## config.mk

```make
export PLATFORM = ihp-sg13g2
export DESIGN_NAME = mem_writeback
export DESIGN_NICKNAME = d
export VERILOG_FILES = /design/src/rtl/riscv_pkg.sv /design/src/rtl/load_extract.sv /design/src/rtl/mem_writeback.sv
export SDC_FILE = /design/constraint.sdc
export NUM_CORES = 1
export LEC_CHECK = 0
export ABC_AREA = 1
export BUFFER_PORTS_ARGS = -buffer_cell sg13g2_buf_2
export CELL_PAD_IN_SITES_DETAIL_PLACEMENT = 0
export CELL_PAD_IN_SITES_GLOBAL_PLACEMENT = 1
export CORE_MARGIN = 30
export CORE_UTILIZATION = 26
export DETAILED_ROUTE_END_ITERATION = 8
export PLACE_DENSITY = 0.75
export SYNTH_ARGS = -nofsm -noshare
export SYNTH_HDL_FRONTEND = slang
export SYNTH_SLANG_ARGS = --single-unit
```

## constraint.sdc

```tcl
create_clock -name clk -period 3.15 [get_ports clk]
set_clock_uncertainty 0.05 [all_clocks]
set_input_delay 0.63 -clock clk [delete_from_list [all_inputs] [get_ports clk]]
set_output_delay 0.63 -clock clk [all_outputs]
set_load 0.05 [all_outputs]
```

## src/rtl/riscv_pkg.sv

```systemverilog
// Shared encodings for the memory/writeback stage: opcodes, funct3 codes,
// FSM states and the small alignment/byte-lane helpers.
package riscv_pkg;

  localparam logic [6:0] OPC_LOAD   = 7'b0000011;
  localparam logic [6:0] OPC_STORE  = 7'b0100011;
  localparam logic [6:0] OPC_JAL    = 7'b1101111;
  localparam logic [6:0] OPC_JALR   = 7'b1100111;
  localparam logic [6:0] OPC_LUI    = 7'b0110111;
  localparam logic [6:0] OPC_AUIPC  = 7'b0010111;
  localparam logic [6:0] OPC_OP     = 7'b0110011;
  localparam logic [6:0] OPC_OP_IMM = 7'b0010011;

  localparam logic [2:0] F3_LB  = 3'b000;
  localparam logic [2:0] F3_LH  = 3'b001;
  localparam logic [2:0] F3_LW  = 3'b010;
  localparam logic [2:0] F3_LBU = 3'b100;
  localparam logic [2:0] F3_LHU = 3'b101;
  localparam logic [2:0] F3_SB  = 3'b000;
  localparam logic [2:0] F3_SH  = 3'b001;
  localparam logic [2:0] F3_SW  = 3'b010;

  typedef enum logic {
    ST_IDLE      = 1'b0,
    ST_WAIT_RESP = 1'b1
  } mem_state_t;

  typedef enum logic [1:0] {
    WB_NONE = 2'd0,
    WB_ALU  = 2'd1,
    WB_PC4  = 2'd2,
    WB_LOAD = 2'd3
  } wb_sel_t;

  // size is funct3[1:0]: 0 = byte, 1 = halfword, otherwise word
  function automatic logic access_aligned(input logic [1:0] size, input logic [1:0] addr_lo);
    case (size)
      2'b00:   return 1'b1;
      2'b01:   return ~addr_lo[0];
      default: return addr_lo == 2'b00;
    endcase
  endfunction

  function automatic logic [3:0] byte_mask(input logic [1:0] size, input logic [1:0] addr_lo);
    case (size)
      2'b00:   return 4'b0001 << addr_lo;
      2'b01:   return 4'b0011 << addr_lo;
      default: return 4'b1111;
    endcase
  endfunction

endpackage

```

## src/rtl/load_extract.sv

```systemverilog
// Picks the addressed byte/halfword out of a load word and sign- or
// zero-extends it according to funct3.
module load_extract
  import riscv_pkg::*;
#(
  parameter int XLEN = 32
) (
  input  logic [XLEN-1:0] rdata,
  input  logic [1:0]      addr_lo,
  input  logic [2:0]      funct3,
  output logic [XLEN-1:0] result
);

  logic [XLEN-1:0] shifted;

  assign shifted = rdata >> {addr_lo, 3'b000};

  always_comb begin
    result = shifted;
    case (funct3)
      F3_LB:   result = {{(XLEN-8){shifted[7]}}, shifted[7:0]};
      F3_LH:   result = {{(XLEN-16){shifted[15]}}, shifted[15:0]};
      F3_LBU:  result = {{(XLEN-8){1'b0}}, shifted[7:0]};
      F3_LHU:  result = {{(XLEN-16){1'b0}}, shifted[15:0]};
      default: result = shifted;
    endcase
  end

endmodule

```

## src/rtl/mem_writeback.sv

```systemverilog
// Memory/writeback stage: issues data-memory requests, stalls the pipeline
// while memory is busy, and produces the writeback and forwarding values.
module mem_writeback
  import riscv_pkg::*;
#(
  parameter int XLEN = 32
) (
  input  logic            clk,
  input  logic            rst,
  input  logic [XLEN-1:0] ALU_out_reg,
  input  logic [XLEN-1:0] PC_addr_Execute,
  input  logic [31:0]     Inst_Execute,
  input  logic [XLEN-1:0] Data_W,
  output logic [XLEN-1:0] DMem_addr,
  output logic [XLEN-1:0] DMem_wdata,
  output logic [3:0]      DMem_we,
  output logic            DMem_req,
  input  logic            DMem_ready,
  input  logic            DMem_rvalid,
  input  logic [XLEN-1:0] DMem_rdata,
  output logic            Stall,
  output logic            Misaligned,
  output logic            RegWEn,
  output logic [4:0]      RD_addr,
  output logic [XLEN-1:0] Data_D,
  output logic [XLEN-1:0] Data_D_ff1
);

  logic [6:0]      opcode;
  logic [2:0]      funct3;
  logic [1:0]      addr_lo;
  logic            is_load;
  logic            is_store;
  logic            mem_op;
  logic            aligned;
  wb_sel_t         wb_sel;
  mem_state_t      state;
  logic            stall;
  logic            req;
  logic            misaligned;
  logic [XLEN-1:0] load_data;
  logic [XLEN-1:0] wb_value;
  logic            unused_inst_bits;

  assign opcode           = Inst_Execute[6:0];
  assign funct3           = Inst_Execute[14:12];
  assign RD_addr          = Inst_Execute[11:7];
  assign addr_lo          = ALU_out_reg[1:0];
  assign unused_inst_bits = ^Inst_Execute[31:15];

  assign is_load  = opcode == OPC_LOAD;
  assign is_store = opcode == OPC_STORE;
  assign mem_op   = is_load | is_store;
  assign aligned  = access_aligned(funct3[1:0], addr_lo);

  always_comb begin
    wb_sel = WB_NONE;
    case (opcode)
      OPC_LOAD:                              wb_sel = WB_LOAD;
      OPC_JAL, OPC_JALR:                     wb_sel = WB_PC4;
      OPC_LUI, OPC_AUIPC, OPC_OP, OPC_OP_IMM: wb_sel = WB_ALU;
      default:                               wb_sel = WB_NONE;
    endcase
  end

  // Requests go out combinationally from IDLE; a load always stalls at least
  // one cycle because its data can only arrive after the request is accepted.
  always_comb begin
    req        = 1'b0;
    stall      = 1'b0;
    misaligned = 1'b0;
    if (!rst) begin
      case (state)
        ST_IDLE: begin
          if (mem_op) begin
            if (!aligned) begin
              misaligned = 1'b1;
            end else begin
              req   = 1'b1;
              stall = is_load | ~DMem_ready;
            end
          end
        end
        ST_WAIT_RESP: stall = ~DMem_rvalid;
        default: ;
      endcase
    end
  end

  always_ff @(posedge clk or posedge rst) begin
    if (rst) begin
      state <= ST_IDLE;
    end else begin
      case (state)
        ST_IDLE:      if (req && is_load && DMem_ready) state <= ST_WAIT_RESP;
        ST_WAIT_RESP: if (DMem_rvalid) state <= ST_IDLE;
        default:      state <= ST_IDLE;
      endcase
    end
  end

  load_extract #(.XLEN(XLEN)) u_load_extract (
    .rdata   (DMem_rdata),
    .addr_lo (addr_lo),
    .funct3  (funct3),
    .result  (load_data)
  );

  always_comb begin
    wb_value = ALU_out_reg;
    case (wb_sel)
      WB_LOAD: wb_value = load_data;
      WB_PC4:  wb_value = PC_addr_Execute + XLEN'(4);
      default: wb_value = ALU_out_reg;
    endcase
  end

  // Stores replicate the datum into every lane; the byte enables pick the lane.
  always_comb begin
    case (funct3[1:0])
      2'b00:   DMem_wdata = {4{Data_W[7:0]}};
      2'b01:   DMem_wdata = {2{Data_W[15:0]}};
      default: DMem_wdata = Data_W;
    endcase
  end

  assign DMem_addr  = {ALU_out_reg[XLEN-1:2], 2'b00};
  assign DMem_we    = is_store ? byte_mask(funct3[1:0], addr_lo) : 4'b0000;
  assign DMem_req   = req;
  assign Stall      = stall;
  assign Misaligned = misaligned;
  assign Data_D     = wb_value;
  assign RegWEn     = ~rst & (wb_sel != WB_NONE) & (RD_addr != 5'd0) & ~stall & ~misaligned;

  // Only retired values reach the second forwarding path.
  always_ff @(posedge clk or posedge rst) begin
    if (rst) begin
      Data_D_ff1 <= '0;
    end else if (!stall) begin
      Data_D_ff1 <= wb_value;
    end
  end

endmodule

```

* After elaboration in Yosys (flattened, before gate mapping) *
Index checks and enable logic that the tools add are counted.

word-level totals
  output and inout bits = 141
  flip-flop bits (word level) = 33
  input bits = 164

cells by class
  multiplexer cells = 22
  equality and inequality tests = 14
  reductions and logical operators = 9
  shifts and indexed selects = 3
  bitwise operators = 13
  add/sub/neg operators = 1

operators with widths
  cell                     count
  $pmux W32 S2             2
  $pmux W32 S4             1
  $add A32 B3 Y32 const B  1
  $shr A32 B5 Y32          1
  $eq A7 B6 Y1 const B     3
  $eq A7 B5 Y1 const B     2
  $eq A7 B7 Y1 const B     2
  $mux W1                  13
  $pmux W4 S2              1
  $eq A7 B2 Y1 const B     1
  $not A1 Y1               7
  $eq A3 B3 Y1 const B     2
  $pmux W1 S2              3
  $pmux W2 S3              1
  $reduce_bool A5 Y1       1
  $and A1 B1 Y1            4
  $eq A2 B2 Y1 const B     2
  $logic_not A2 Y1         2
  $mux W4                  1
  $reduce_or A4 Y1         1
  $shl A1 B2 Y4 const A    1
  $shl A2 B2 Y4 const A    1
  $eq A3 B1 Y1 const B     1
  $logic_not A3 Y1         1
  other kinds (5)          7

* Longest topological paths before layout *
  word-level depth = 10
  gate-level depth with buffers = 18
  gate-level depth less buffers = 18

* By module *
A second synthesis with hierarchy kept.

second synthesis, totals
  cells, all modules = 568
  area, all modules = 6541.4 um^2

modules (own cells, without submodules)
  module         area each (um^2)  sequential area each (um^2)  cells each  times used
  mem_writeback  5146.4            1616.6                       406         1
  load_extract   1395.0            0.0                          162         1

* Worst setup path before layout *
Ideal clock, no wire load.

  path type = input to output
  from = input port PC_addr_Execute[2]
  to = output port Data_D[30]
  slack = -0.283 ns
  arrival time = 2.753 ns
  path buffers = 0
  cell stages on the path = 14
  cell sequence = nand2_2 > nor3_2 > nand4_1 > nor3_2 > nand4_1 > nor3_2 > nand4_1 > nor3_2 > nand3_1 > nor3_2 > nand3_1 > nor3_2 > nor2_1 > o21ai_1

on the way
  longest elaborated chain between the ends = 2

RTL lines
  what             line                  RTL
  start, declared  mem_writeback.sv:11   input logic [XLEN-1:0] PC_addr_Execute,
  $add A32 B3 Y32  mem_writeback.sv:113  WB_PC4: wb_value = PC_addr_Execute + XLEN'(4);
  $pmux W32 S2     mem_writeback.sv:111  case (wb_sel)
  end, declared    mem_writeback.sv:25   output logic [XLEN-1:0] Data_D,

Every way passes these cells.

* Worst setup path in the final report *
  from = input port PC_addr_Execute[3]
  to = output port Data_D[29]

Same word-level chain as after synthesis.

==> reports/metrics.sh <==
SYNTH.LARGEST_AREA_CELL='sg13g2_dfrbpq_1'
POWER_FRAC_CLOCK=0.244
LAYOUT-AREA-OVERHEAD-VS-SYNTH_PCT=57.27
WORST_HOLD_PATH_TYPE='flip-flop to flip-flop'
GRT_PASS1_WL_MM=39.43
DR.PASS1.ITERS=4
CRIT_PATH_START_KIND='primary input'
TRITONCTS='done'
WORSTSETUPENDPOINTTYPE='output port'
N_ANTENNA_CELL=0
ROUTED_WL_MM=29.10
ANT_NETS=0
SHARE_SEQ_OF_TOTAL_POWER=0.408
CORE_UM2=23080
IR_DROP_mV=1.936
FINISH.INSTANCE_AREA_UM2=9562
METAL2WIRELENGTH_MM=13.79
POSTPLACECELLAREA_UM2=8638
FLOORPLAN.DIE_AREA_UM2=45330
DIE_WIDTH_UM=212.9
SYNTH.YOSYS.WARNINGS=1
GRT_START_MAX_NET_PINS=9
TIMING.FINAL.CRIT_PERIOD_NS=3.502
DRT-WIRELENGTH-PER-CELL_UM=33.48
WORSTPATHBUFFERINVERTERCOUNT=5
CRIT_TOP_CELL='sg13g2_nor3_2'
WORST-PATH-MAX-FANOUT=3
CLK-INSERTION-DELAY-LATE_NS=0.17
HPWL_AFTER_DPL_MM=25.25
PLACE_CONGESTION=0.6322
HTREE_NUM_LEVELS=3
NUMBER_OF_NETS_IN_THE_FINAL_LAYOUT=1028
GRT_SETUP_UNREPAIRED='true'
DRT_DRC_VIOLATIONS_LEFT=0
REPORT.FINAL.HOLD_VIOL_COUNT=0
GRT_OVF=0
START_UTIL=0.2634
LAYOUT-DRIVE-GT1-SHARE=0.3890
REQUIRED_NS=2.47
CRIT_SLOWEST_CELL='sg13g2_buf_4'
YOSYS.AREA.TOP_TYPE_SHARE=0.2659
YS_SEQ_ELEMENTS=33
CRITPATHTOPFAMILY='simple AND/OR/NAND/NOR gates'
DESIGN.PORTCOUNT=305
SYNTH_SEQ_AREA_SHARE=0.2659
CTS.CLK_SLEW.WORST_PATHS_NS=0.03
CLOCK_SINK_COUNT=33
CP_CELL_SEQUENCE='buf_16 -> nand2_2 -> nor3_2 -> nand4_1 -> buf_2 -> nor3_2 -> nand4_1 -> buf_4 -> nor3_2 -> nand4_1 -> nor3_2 -> nand3_1 -> nor3_2 -> buf_2 -> nand2_2 -> nor2_2 -> nand2b_2 -> nand2_2 -> nand2_2 -> o21ai_1 -> buf_4'
DP_WORST_SETUP_SLACK_NS=-0.3017
FIN_WS_NS=-0.3522
POST_SYNTH_MAIN_AREA_CONTRIBUTORS='sg13g2_dfrbpq_1 27%, sg13g2_mux2_1 12%, sg13g2_nand2_1 12%'
WORST_EP_ARRIVAL_TIME_NS=2.82
CELLINTERNALPOWER_mW=0.9763
CPPEAKSTAGEDELAY_NS=0.17
CTS-ROOT-TO-SINK-BUFFERS=2
GRT_PASS1_VIAS=4999
DRV_FANOUT=0
STD_CELL_ROWS=40
VIAS=4627
CLOCK_TREE.ROOT_CELL='sg13g2_buf_8'
WORST_PIN_SLEW_NS=0.2837
CTS_BUFFERS=9
GRT_ANTENNA_BEFORE_REPAIR=0
SLEW_HEADROOM=0.8868
STATUS='finished, violations left'
PERIOD_SHARE=1.112
POST_DRT_VIA_CELL_RATIO=5.325
IO_BUFFER_COUNT=285
CTSHOLDBUFFERS=0
SETUP-VIOLATIONS-FINAL=9
POWER_SWITCHING_SHARE=0.3230
TOP_LAYER_USED='Metal4'
POWER_LEAKAGE_nW=894.9
SETUP_TNS_NS=-2.230
TIMING_MAX_TRANSITION_VIOLATIONS_FINAL=0
PWR_DENSITY_CELL_nW_PER_UM2=150.9
NET-SWITCHING-POWER_mW=0.4661
METAL4_ROUTED_LENGTH_UM=968
SYNTHESIS.AREA_UM2=6080
DRT_ITER0_MARKERS=253
LAYOUT.FILLER_CELLS=1542
DIE_EXTENT_IN_Y_UM=212.9
TYPE_OF_THE_SETUP_PATH_WITH_THE_LEAST_SLACK='primary input to output port'
SYNTHCELLS=517
FMAX_MHz=285.5
COMBPWRFRAC=0.349
SYNTH_CELL_TYPE_COUNT=29
POST_SYNTH.CELL_AREA_AVG_UM2=11.76
GRT_USAGE=0.08286
TAPS=0
FAILED_CHECKS='negative setup slack'
MAX-CAP-VIOLATIONS=0
METAL3ROUTEDLENGTH_MM=14.34
HOLD-WORST-SLACK_NS=0.2486
final timing paths:
path / end / start / slack [ns] / depth (start not counted)
min: Data_D_ff1[30] / Data_D_ff1[30] / 0.25 / 2
max in group asynchronous: Data_D_ff1[24] / rst / 1.41 / 5
max reg2reg: Data_D_ff1[16] / state / 1.61 / 7
min in group asynchronous: Data_D_ff1[11] / rst / 0.81 / 2
min reg2reg: Data_D_ff1[30] / Data_D_ff1[30] / 0.25 / 2
max: Data_D[29] / PC_addr_Execute[3] / -0.35 / 21
state kept, by name (all words and copies together) (netlist names):
name        cells
Data_D_ff1     32
state           1
stage by stage:
step / cells / power (mW) / utilization
final: 869 / 1.443 / 0.4143
after global routing: 869 / 1.503 / 0.4143
after CTS: 886 / 1.449 / 0.4149
after detailed placement: 803 / 1.068 / 0.3743
after global placement: 803 / 1.068 / 0.3743
after floorplan: 518 / 0.8787 / -
logic make-up after synthesis:
kind of cell,share of synthesized area
DFF,0.2659
AOI/OAI and AO/OA,0.1461
and+or+nand+nor,0.3167
muxes,0.1224
other,0.001194
buffers and inverters,0.1477
area by class of cell:
type / count / area, um^2 / share of cell area
flip-flops and latches: 33 / 1617 / 0.1691
repair buffers: 403 / 3705 / 0.3875
multi-input cells: 352 / 3614 / 0.3780
inverters: 63 / 361.1 / 0.03776
clock buffers: 9 / 212.3 / 0.02220
clock inverters: 7 / 38.10 / 0.003985
tie cells: 2 / 14.52 / 0.001518
power groups by stage:
stage                     logic, mW  registers [mW]  clock network, mW
final                         0.503           0.589              0.352
after global routing          0.536           0.590              0.377
after CTS                     0.499           0.589              0.361
after detailed placement      0.476           0.592                  0
after global placement        0.476           0.592                  0
after floorplan               0.246           0.633                  0
per-layer routing:
metal,vias to the layer above,GRT usage
Metal1,2416,-
Metal2,2125,0.1839
Metal3,86,0.1464
Metal4,0,0.005119
Metal5,-,0
repair_timing:
item | 4_1_cts | 5_1_grt
gates resized for setup | 31 | 25
setup buffers | 68 | 16
pin swaps | 4 | 10
endpoints found under the setup margin | 7 | 22
layout by cell type, fill, tap and decap left out, types with 4 or more instances in the layout:
cell	count
sg13g2_a221oi_1	12
sg13g2_nand2_1	92
sg13g2_nor3_2	6
sg13g2_nand3b_1	4
sg13g2_mux2_1	41
sg13g2_buf_1	110
sg13g2_buf_8	18
sg13g2_nand2_2	12
sg13g2_nand2b_1	8
sg13g2_inv_1	62
sg13g2_dfrbpq_1	33
sg13g2_buf_4	15
sg13g2_nor2b_1	13
sg13g2_nand3_1	44
sg13g2_nor2_1	19
sg13g2_a21oi_1	13
sg13g2_nor2_2	5
sg13g2_nor3_1	6
sg13g2_o21ai_1	37
sg13g2_buf_2	268
sg13g2_nand4_1	9
sg13g2_inv_2	7
sg13g2_a22oi_1	22
synthesized netlist by cell type, drive strengths merged:
cell / count
a21o: 1
a21oi: 14
a221oi: 12
a22oi: 22
and2: 2
buf: 68
dfrbpq: 33
inv: 63
mux2: 41
nand2: 104
nand2b: 9
nand3: 44
nand3b: 4
nand4: 9
nor2: 24
nor2b: 15
nor3: 12
nor4: 1
o21ai: 37
or4: 1
tielo: 1
worst min-delay path: stages (launching register included):
cell and delay [ns]:
sg13g2_dfrbpq_1 0.18, sg13g2_nand2_1 0.04, sg13g2_nand2_1 0.04
No activity file was read; power rests on OpenSTA's default activity.
